[src/rtl/ldpc_3gpp_enc_reg_sched_pkg.sv]
// Shared encoder types for the matrix-register sequencer: FSM/burst encodings
// and the read latency of the sequenced single-port register.
package ldpc_3gpp_enc_reg_sched_pkg;

   typedef enum logic [1:0] {
      ST_IDLE  = 2'd0,
      ST_WRITE = 2'd1,
      ST_READ  = 2'd2
   } state_t;

   typedef enum logic {
      BURST_WR = 1'b0,
      BURST_RD = 1'b1
   } burst_t;

   localparam int REG_LAT_BASE = 3;

   // register read latency in ticks for a given extra pipeline depth
   function automatic int reg_rd_lat(input int pipe);
      return REG_LAT_BASE + pipe;
   endfunction

endpackage

[src/rtl/ldpc_3gpp_enc_reg_sched_if.sv]
// Request/grant and strobe bundle between the sequencer and its clients.
interface ldpc_3gpp_enc_reg_sched_if #(
   parameter int pADDR_W = 8
);
   logic [pADDR_W-1:0] ilen;
   logic               iwr_req;
   logic               ird_req;
   logic               owr_ack;
   logic               ord_ack;
   logic               owrite;
   logic               owstart;
   logic               oread;
   logic               orstart;
   logic               owr_done;
   logic               ord_done;
   logic               obusy;

   modport master (
      output ilen, iwr_req, ird_req,
      input  owr_ack, ord_ack, owrite, owstart, oread, orstart,
             owr_done, ord_done, obusy
   );

   modport slave (
      input  ilen, iwr_req, ird_req,
      output owr_ack, ord_ack, owrite, owstart, oread, orstart,
             owr_done, ord_done, obusy
   );
endinterface

[src/rtl/ldpc_3gpp_enc_rr_arb2.sv]
// Two-way round-robin arbiter: write vs read, write has priority after reset.
module ldpc_3gpp_enc_rr_arb2
   import ldpc_3gpp_enc_reg_sched_pkg::*;
(
   input  logic clk,
   input  logic rst_n,
   input  logic clkena,
   input  logic take,
   input  logic req_wr,
   input  logic req_rd,
   output logic gnt_wr,
   output logic gnt_rd
);

   burst_t prio;

   always_comb begin
      gnt_wr = 1'b0;
      gnt_rd = 1'b0;
      if (take) begin
         gnt_wr = req_wr & (~req_rd | (prio == BURST_WR));
         gnt_rd = req_rd & (~req_wr | (prio == BURST_RD));
      end
   end

   // after a grant the other type owns priority, so neither side can starve
   always_ff @(posedge clk or negedge rst_n) begin
      if (!rst_n) begin
         prio <= BURST_WR;
      end else if (clkena) begin
         if (gnt_wr)      prio <= BURST_RD;
         else if (gnt_rd) prio <= BURST_WR;
      end
   end

endmodule

[src/rtl/ldpc_3gpp_enc_reg_sched.sv]
// Burst sequencer for the single-port LDPC matrix register: arbitrates write
// and read bursts, generates strobes and tracks read data in flight.
module ldpc_3gpp_enc_reg_sched
   import ldpc_3gpp_enc_reg_sched_pkg::*;
#(
   parameter int pADDR_W = 8,
   parameter int pPIPE   = 0
)(
   input  logic                        iclk,
   input  logic                        ireset_n,
   input  logic                        iclkena,
   ldpc_3gpp_enc_reg_sched_if.slave    bus
);

   localparam int LAT = reg_rd_lat(pPIPE);

   state_t             state, state_nxt;
   logic [pADDR_W-1:0] cnt, cnt_nxt;
   logic [pADDR_W-1:0] len, len_nxt;
   logic [LAT-1:0]     done_pipe;
   logic               last, take, grant, rd_last;
   logic               gnt_wr, gnt_rd;

   assign last    = (state != ST_IDLE) && (cnt == len);
   assign rd_last = (state == ST_READ) && last;
   // grants are only taken from idle or on the final word (back-to-back)
   assign take    = iclkena & ireset_n & ((state == ST_IDLE) | last);
   assign grant   = gnt_wr | gnt_rd;

   ldpc_3gpp_enc_rr_arb2 u_arb (
      .clk    (iclk),
      .rst_n  (ireset_n),
      .clkena (iclkena),
      .take   (take),
      .req_wr (bus.iwr_req),
      .req_rd (bus.ird_req),
      .gnt_wr (gnt_wr),
      .gnt_rd (gnt_rd)
   );

   always_comb begin
      state_nxt = state;
      cnt_nxt   = cnt;
      len_nxt   = len;
      if (grant) begin
         state_nxt = gnt_wr ? ST_WRITE : ST_READ;
         cnt_nxt   = '0;
         len_nxt   = bus.ilen;
      end else if (last) begin
         state_nxt = ST_IDLE;
         cnt_nxt   = '0;
      end else if (state != ST_IDLE) begin
         cnt_nxt   = cnt + 1'b1;
      end
   end

   always_ff @(posedge iclk or negedge ireset_n) begin
      if (!ireset_n) begin
         state     <= ST_IDLE;
         cnt       <= '0;
         len       <= '0;
         done_pipe <= '0;
      end else if (iclkena) begin
         state     <= state_nxt;
         cnt       <= cnt_nxt;
         len       <= len_nxt;
         done_pipe <= {done_pipe[LAT-2:0], rd_last};
      end
   end

   assign bus.owr_ack  = gnt_wr;
   assign bus.ord_ack  = gnt_rd;
   assign bus.owrite   = (state == ST_WRITE);
   assign bus.owstart  = (state == ST_WRITE) && (cnt == '0);
   assign bus.owr_done = (state == ST_WRITE) && last;
   assign bus.oread    = (state == ST_READ);
   assign bus.orstart  = (state == ST_READ) && (cnt == '0);
   assign bus.ord_done = done_pipe[LAT-1];
   // each read burst owns its own bit in the pipe, so overlapping dones survive
   assign bus.obusy    = (state != ST_IDLE) || (|done_pipe);

endmodule
[src/flat_wrapper.sv]
// flat-port wrapper written by rule: the top's interface ports become plain ports
module ldpc_3gpp_enc_reg_sched_flat import ldpc_3gpp_enc_reg_sched_pkg::*;
#(
   parameter int pADDR_W = 8,
   parameter int pPIPE   = 0
)
  (iclk, ireset_n, iclkena, bus_ilen, bus_iwr_req, bus_ird_req, bus_owr_ack, bus_ord_ack, bus_owrite, bus_owstart, bus_oread, bus_orstart, bus_owr_done, bus_ord_done, bus_obusy);
  ldpc_3gpp_enc_reg_sched_if #(.pADDR_W(pADDR_W)) bus_i ();
  input  logic iclk;
  input  logic ireset_n;
  input  logic iclkena;
  input wire logic [$bits(bus_i.ilen)-1:0] bus_ilen;
  input wire logic [$bits(bus_i.iwr_req)-1:0] bus_iwr_req;
  input wire logic [$bits(bus_i.ird_req)-1:0] bus_ird_req;
  output wire logic [$bits(bus_i.owr_ack)-1:0] bus_owr_ack;
  output wire logic [$bits(bus_i.ord_ack)-1:0] bus_ord_ack;
  output wire logic [$bits(bus_i.owrite)-1:0] bus_owrite;
  output wire logic [$bits(bus_i.owstart)-1:0] bus_owstart;
  output wire logic [$bits(bus_i.oread)-1:0] bus_oread;
  output wire logic [$bits(bus_i.orstart)-1:0] bus_orstart;
  output wire logic [$bits(bus_i.owr_done)-1:0] bus_owr_done;
  output wire logic [$bits(bus_i.ord_done)-1:0] bus_ord_done;
  output wire logic [$bits(bus_i.obusy)-1:0] bus_obusy;
  assign bus_i.ilen = bus_ilen;
  assign bus_i.iwr_req = bus_iwr_req;
  assign bus_i.ird_req = bus_ird_req;
  assign bus_owr_ack = bus_i.owr_ack;
  assign bus_ord_ack = bus_i.ord_ack;
  assign bus_owrite = bus_i.owrite;
  assign bus_owstart = bus_i.owstart;
  assign bus_oread = bus_i.oread;
  assign bus_orstart = bus_i.orstart;
  assign bus_owr_done = bus_i.owr_done;
  assign bus_ord_done = bus_i.ord_done;
  assign bus_obusy = bus_i.obusy;
  ldpc_3gpp_enc_reg_sched #(.pADDR_W(pADDR_W), .pPIPE(pPIPE)) u_core (.iclk(iclk), .ireset_n(ireset_n), .iclkena(iclkena), .bus(bus_i));
endmodule
[config.mk]
export PLATFORM = asap7
export DESIGN_NAME = ldpc_3gpp_enc_reg_sched_flat
export DESIGN_NICKNAME = d
export VERILOG_FILES = /design/src/rtl/ldpc_3gpp_enc_reg_sched_pkg.sv /design/src/rtl/ldpc_3gpp_enc_reg_sched_if.sv /design/src/rtl/ldpc_3gpp_enc_rr_arb2.sv /design/src/rtl/ldpc_3gpp_enc_reg_sched.sv /design/src/flat_wrapper.sv
export SDC_FILE = /design/constraint.sdc
export NUM_CORES = 1
export LEC_CHECK = 0
export ABC_AREA = 1
export BUFFER_PORTS_ARGS = -buffer_cell BUFx2_ASAP7_75t_R
export CAP_MARGIN = 20
export CELL_PAD_IN_SITES_DETAIL_PLACEMENT = 1
export CELL_PAD_IN_SITES_GLOBAL_PLACEMENT = 1
export CORE_MARGIN = 1
export CORE_UTILIZATION = 45
export CORNER = WC
export CTS_CLUSTER_DIAMETER = 30
export DETAILED_ROUTE_END_ITERATION = 8
export GPL_TIMING_DRIVEN = 0
export HOLD_SLACK_MARGIN = 2.0
export PLACE_DENSITY = 0.88
export SLEW_MARGIN = 20
export SYNTH_ARGS = -nofsm -noshare
export SYNTH_HDL_FRONTEND = slang
export SYNTH_SLANG_ARGS = --single-unit
export TNS_END_PERCENT = 50
[constraint.sdc]
# times in ps, capacitances in fF
create_clock -name iclk -period 580 [get_ports iclk]
set_clock_uncertainty 15 [all_clocks]
set_input_delay 116 -clock iclk [delete_from_list [all_inputs] [get_ports iclk]]
set_output_delay 116 -clock iclk [all_outputs]
set_load 10 [all_outputs]
# After elaboration in Yosys (flattened, before gate mapping)
# Index checks and enable logic that the tools add are counted.
[op_classes]
add_sub_neg = 1
n_eq_ne = 3
muxes = 10
bitwise_logic = 11
reduce_logical = 17
[ops]
columns = ["cell", "count"]
rows = [
  ["$mux 8", 3],
  ["$add 8x1->8 const B", 1],
  ["$eq 8x8->1", 1],
  ["$logic_not 8->1", 1],
  ["$reduce_and 2->1", 4],
  ["$mux 2", 3],
  ["$reduce_bool 2->1", 3],
  ["$logic_and 1x1->1", 5],
  ["$and 1x1->1", 4],
  ["$mux 1", 4],
  ["$or 1x1->1", 4],
  ["$not 1->1", 3],
  ["$reduce_bool 3->1", 1],
  ["$reduce_or 3->1", 1],
  ["$eq 2x1->1 const B", 1],
  ["$eq 2x2->1 const B", 1],
  ["$logic_not 2->1", 1],
  ["$logic_or 1x1->1", 1],
]
[totals]
register_bits = 22
inputBits = 13
output_inout_bits = 9
elab_cells = 47

# Depth between registers and ports, before layout
# Gate-level depths: netlist (run 1).
[logic_depth]
ltp_word = 8
mapped_depth = 10
ltp_nobuf = 9

# Hierarchy
# From an unflattened synthesis (run 1), not the netlist that was laid out.
[unflattened]
cells_unflattened = 138
hier_area_um2 = 20.806
[by_module_without_submodules]
columns = ["module", "instances", "cells_each", "area_per_inst_um2", "seq_area_each_um2"]
rows = [
  ["ldpc_3gpp_enc_reg_sched", 1, 124, 19.231, 7.961],
  ["ldpc_3gpp_enc_rr_arb2", 1, 14, 1.575, 0.379],
]

# Worst setup path before layout (run 1)
# OpenSTA, ideal clock, no wires.
[synth_path]
kind = "reg-to-output"
start = "register u_core.cnt[5]"
end = "output bus_owr_done"
arrival_time_ps = 344.2
required_time_ps = 449.0
path_slack_ps = 104.8
stages_incl_launch_ff = 5
path_buffers = 0
cell_sequence = "DFFASRHQNx1 > INVx1 > AOI22x1 > AND4x1 > AND4x1"
[synth_via]
elab_chain_len = 3
[synth_rtl]
columns = ["item", "line_no", "text"]
rows = [
  ["from (decl)", "ldpc_3gpp_enc_reg_sched.sv:18", "logic [pADDR_W-1:0] cnt, cnt_nxt;"],
  ["from (signal assigned)", "ldpc_3gpp_enc_reg_sched.sv:65", "cnt <= cnt_nxt;"],
  ["$eq 8x8->1", "ldpc_3gpp_enc_reg_sched.sv:24", "assign last = (state != ST_IDLE) && (cnt == len);"],
  ["$logic_and 1x1->1", "ldpc_3gpp_enc_reg_sched.sv:24", ""],
  ["$logic_and 1x1->1", "ldpc_3gpp_enc_reg_sched.sv:75", "assign bus.owr_done = (state == ST_WRITE) && last;"],
  ["to (decl)", "flat_wrapper.sv:21", "output wire logic [$bits(bus_i.owr_done)-1:0] bus_owr_done;"],
]
# Every way passes these cells.

# Worst setup path after layout (run 1)
[layout_path]
start = "register u_core.cnt[6]"
end = "output bus_owr_done"
# Same word-level chain as after synthesis.

==> out/summary.txt, run 1 <==
status: finished clean
# rows: 25
via count: 1539
most used cell, CP: AND4x1
top cells by area, synth: DFFASRHQNx1 38%, NAND3x1 10%, NAND2x1 7.5%
Slew headroom: 0.3824
IO Port Bufs: 20
Mapped Cells: 151
Synth top area share: 0.3781
simple-gate share of the synthesized area: 0.2789
placed wire-length estimate: 336.2 um
Initial Utilization: 0.4692
vias per cell: 5.874
most common cell after layout, fill and taps aside: BUFx2
clk sinks: 22
CP Class: flip-flop to primary output
Max Clock Freq: 1772 MHz
CTS H-tree depth: 1
clock-pin slew on the worst setup and hold paths: 64 ps
compound-gate portion of the synthesized area: 0.1738
post-synthesis average cell area: 0.1461 sq um
Hold Crit Class: input port to asynchronous set/reset pin
Cell Pwr Density: 7261 nW/um^2
Synth Cell Area: 22.06 sq um
Clk Latency, worst-skew pair: 76 ps
CTS max path bufs: 2
Core Util, Final: 0.5851
Critical Path Start Type: flip-flop
Area growth syn-to-layout: 24.72%
hold_buf cts: 0
max cap viols: 0
Fin. Hold Viols: 0
FF-to-FF path depth: 9
core area: 47.02 sq um
CP delay by family, top: flip-flops
worst hold margin: 37.50 ps
xor and xnor fraction of the mapped netlist area: 0.1024
largest family of logic cells by synthesized area: simple AND/OR/NAND/NOR gates
register bit count reported by yosys: 22
DRT Pass-1 Iters: 2
first-pass GRT wire length: 776 um
Ys Warns: 1
DR WL/cell: 1.771 um
pin count of the biggest net entering global routing: 24
io pins: 22
post-synthesis sequential area ratio: 0.3781
CP Max Fanout: 4
chip width: 9.001 um
Worst Tran Pin Value: 197.6 ps
final wirelength: 464 um
Worst EP arrival: 433 ps
gr usage total: 0.07710
fraction of layout cells with a size suffix above 1: 0.3726
total gr overflow: 0
Slowest Stage Delay on Critical Path: 120 ps
min Tclk post-route: 564.3 ps
Critical Path Sink Type: primary output
Max VDD drop: 0.001506 V
final worst path period share: 0.9730
post-synth cell types: 28
max-slew violations: 0
GP Congestion: 0.5192
CTS tree: built
vias in the first global route: 1546
worst path bufs/invs: 2
Adder-Cell Fraction of Synth Area: 0
commonest register cell after synthesis: DFFASRHQNx1
Routed Antenna Nets: 0
layout filler cell count: 346
drt initial violations: 38
post-synth top area cell: DFFASRHQNx1
Leakage: 0.2765 uW
Worst path depth: 5
cts bufs inserted: 3
DRC Markers: 0
clk root buf: BUFx2
Req. time, crit path: 449 ps
most frequent cells in the layout: 35 x BUFx2, 22 x DFFASRHQNx1, 22 x TIEHIx1, 19 x NAND2x1, 17 x INVx1
die footprint: 81.02 sq um
Cell Chain, Critical Path: INVx1, AOI22x1, AND4x1, AND4x1, BUFx3
# setup viols final: 0
Pwr Total: 199.8 uW
FFs w/ async S/R, synth: 1.000
CP max-delay cell: DFFASRHQNx1
Ant. Diodes: 0
nets: 226
chip height: 9.001 um
[where the power goes]
part           switching, uW  internal, uW  total, uW
Combinational           68.1          55.7        124
Clock                   11.8          4.82       16.6
Sequential              11.1          47.9       59.1
[Yosys cell counts, types with 2 or more instances]
cell type    count
XNOR2x2          7
DFFASRHQNx1     22
AND2x2           8
BUFx4f           2
AO21x1           2
OAI22x1          2
NAND3x1         14
XOR2x2           6
AOI22x1          4
INVx1           19
NOR2x1           8
AND3x1           2
OAI21x1         11
OA21x2           9
AND4x1           2
AOI21x1          3
NAND2x1         19
[kinds of logic after synthesis]
kind of cell | after synthesis
compound gates | 32
xor+xnor | 14
buf+inv | 25
flops | 22
other cells | 1
simple gates | 57
[per-stage QoR]
step           cell area [sq um]  std cells  setup slack, ps  setup TNS, ps
4_1_cts                    26.89        255            3.098              0
3_5_place_dp               25.89        242            64.36              0
6_report                   27.51        262            15.69              0
3_3_place_gp               25.89        242            69.86              0
5_1_grt                    27.51        262           -2.060         -2.060
2_1_floorplan              22.98        172            104.8              0
[repair_timing]
| item | in CTS | in global routing |
|---|---|---|
| setup endpoints to repair | 3 | 3 |
| gates resized for setup | 1 | 6 |
| gates cloned | 0 | 0 |
| pin swaps | 0 | 0 |
| setup buffers | 9 | 7 |
[area by class of cell]
class                      instances  area [sq um]  share of cell area
multi-input combinational        103         12.25              0.4452
sequential                        22         8.340              0.3031
timing repair buffer              36         2.726             0.09910
tap                               50         1.458             0.05299
tie                               22        0.9623             0.03498
inverter                          20        0.9185             0.03339
buffer                             5        0.5686             0.02067
clock buffer                       3        0.2187            0.007949
clock inverter                     1       0.07290            0.002650
[worst reg2reg max path: cells and delay by family (launching register included)]
kind | cells | stage delay (ps)
and+or+nand+nor | 4 | 99
DFF | 1 | 119
buffers and inverters | 1 | 45
AOI/OAI and AO/OA | 3 | 97
xor gates and xnor gates | 1 | 58
[layer usage]
layer / GRT usage / wire [um]
M2: 0.1636 / 169
M6: 0 / 0
M3: 0.1717 / 248
M7: 0 / 0
M4: 0.01823 / 34
M5: 0.01799 / 11
[worst paths after layout]
check                                                      from                              end  slack (ps)
worst min-delay path                                   ireset_n  u_core.done_pipe[0]$_DFFE_PN0P_          38
min in group iclk                                       iclkena  u_core.done_pipe[0]$_DFFE_PN0P_          45
worst max-delay path                  u_core.cnt[6]$_DFFE_PN0P_                     bus_owr_done          16
worst min register to register  u_core.done_pipe[0]$_DFFE_PN0P_  u_core.done_pipe[0]$_DFFE_PN0P_          69
worst max register to register        u_core.cnt[1]$_DFFE_PN0P_        u_core.cnt[4]$_DFFE_PN0P_         119
max in group asynchronous                              ireset_n        u_core.cnt[2]$_DFFE_PN0P_         471
[sequential cells by signal, indices dropped and copies added, names as in the netlist]
| name | flops |
|---|---|
| u_core.len | 8 |
| u_core.done_pipe | 3 |
| u_core.state | 2 |
| u_core.u_arb.prio | 1 |
| u_core.cnt | 8 |
Power figures use the tool's default switching activity.
==> run 2, diff against run 1 <==
- clock period: 580 -> 680 ps (I/O delays scaled with it)
==> out/summary.txt, run 2 (same netlist as run 1, synthesis figures left out) <==
CTS tree: built
Max Clock Freq: 1636 MHz
# rows: 25
FF-to-FF End: u_core.cnt[2]$_DFFE_PN0P_
io pins: 22
CP max-delay cell: DFFASRHQNx1
reg-to-reg critical path startpoint: u_core.cnt[0]$_DFFE_PN0P_
FF-to-FF path depth: 9
first-pass GRT wire length: 733 um
Slew headroom: 0.3956
CTS max path bufs: 2
CTS H-tree depth: 1
core area: 47.02 sq um
gr usage total: 0.07213
die footprint: 81.02 sq um
Initial Utilization: 0.4692
Worst Tran Pin Value: 193.4 ps
final worst path period share: 0.8992
total gr overflow: 0
dpl ws: 124.4 ps
Ant. Diodes: 0
Critical Path Sink Type: primary output
most frequent cells in the layout: 24 x BUFx2, 22 x DFFASRHQNx1, 22 x TIEHIx1, 19 x INVx1, 19 x NAND2x1
max-slew violations: 0
top flop regs: u_core.cnt: 8 flops, u_core.len: 8 flops, u_core.done_pipe: 3 flops
r2r setup slk: 204 ps
Cell Pwr Density: 6107 nW/um^2
Req. time, crit path: 529 ps
Clk Latency, worst-skew pair: 74 ps
via count: 1459
chip height: 9.001 um
pin count of the biggest net entering global routing: 24
Cell Chain, Critical Path: XNOR2x2, NAND2x1, NOR2x1, NAND2x1, AOI21x1, AND2x2, BUFx2
unrepaired setup endpoints after global routing: false
# setup viols final: 0
layout filler cell count: 330
IO Port Bufs: 20
Slowest Stage Delay on Critical Path: 130 ps
max cap viols: 0
GP Congestion: 0.5192
Worst EP arrival: 460 ps
placed cell count: 242
clk root buf: BUFx2
Area growth syn-to-layout: 18.70%
Core Util, Final: 0.5569
final wirelength: 422 um
setup TNS: 0 ps
Critical Path Start Type: flip-flop
fraction of layout cells with a size suffix above 1: 0.3112
vias per cell: 5.931
vias in the first global route: 1505
Leakage: 0.2489 uW
placed wire-length estimate: 336.2 um
DR WL/cell: 1.715 um
non-filler instance count after layout: 246
Resize count post-CTS: 0
most used cell, CP: NAND2x1
Fin. Hold Viols: 0
CP Class: flip-flop to primary output
Hold Crit Class: input port to asynchronous set/reset pin
clock-pin slew on the worst setup and hold paths: 65 ps
final setup margin: 68.58 ps
CP Max Fanout: 5
clk sinks: 22
chip width: 9.001 um
status: finished clean
Max VDD drop: 0.001212 V
Routed Antenna Nets: 0
DRC Markers: 0
DRT Pass-1 Iters: 2
hold_buf cts: 0
worst hold margin: 59.83 ps
nets: 210
drt initial violations: 23
cts bufs inserted: 3
min Tclk post-route: 611.4 ps
most common cell after layout, fill and taps aside: BUFx2
Setup Buffers After CTS: 0
[run 2: cell types whose count changed in the layout (fill, tap and decap cells not counted), sizes merged]
| cell | previous run | this run |
|---|---|---|
| BUF | 44 | 28 |
[run 2: area by class of cell]
cell class / instances / area, sq um / area share
buffer: 5 / 0.5395 / 0.02060
multi-input combinational: 103 / 12.25 / 0.4677
tie: 22 / 0.9623 / 0.03675
tap: 50 / 1.458 / 0.05568
clock buffer: 3 / 0.2187 / 0.008352
timing repair buffer: 20 / 1.458 / 0.05568
clock inverter: 1 / 0.07290 / 0.002784
inverter: 20 / 0.8894 / 0.03396
sequential: 22 / 8.340 / 0.3185
[run 2: routing by layer]
metal	track usage	routed length [um]	share of wire	up-vias
M6	0	0	0	0
M3	0.1537	219	0.52	53
M4	0.01823	28	0.066	11
M7	0	0	0	-
M5	0.02017	11	0.026	0
M2	0.1573	162	0.38	836
M1	-	-	-	559
[run 2: power breakdown]
| group | switching (uW) | internal [uW] |
|---|---|---|
| registers | 13.3 | 40.9 |
| logic | 50.9 | 40.8 |
| clock network | 9.62 | 4.10 |
[run 2: worst max-delay path: cells and delay by family (launching register included)]
kind,cells,cell delay (ps)
compound gates,1,23
xor+xnor,1,70
buf+inv,1,56
flops,1,130
simple gates,4,106
[run 2: worst max-delay path by stage]
stage | startpoint | to | slack, ps | cells after the start
floorplan | u_core.cnt[5]$_DFFE_PN0P_ | bus_owr_done | 185 | 4
global placement | ireset_n | bus_ord_ack | 130 | 5
detailed placement | ireset_n | bus_ord_ack | 124 | 5
CTS | u_core.cnt[0]$_DFFE_PN0P_ | bus_ord_ack | 66 | 7
global route | u_core.cnt[0]$_DFFE_PN0P_ | bus_ord_ack | 47 | 7
finish | u_core.cnt[5]$_DFFE_PN0P_ | bus_ord_ack | 69 | 7
[run 2: through the flow]
stage	instance area [sq um]	power [uW]
after floorplan	22.98	133.9
after global placement	25.89	144.8
after detailed placement	25.89	147.4
after CTS	26.19	160.8
after global routing	26.19	166.4
final	26.19	159.9
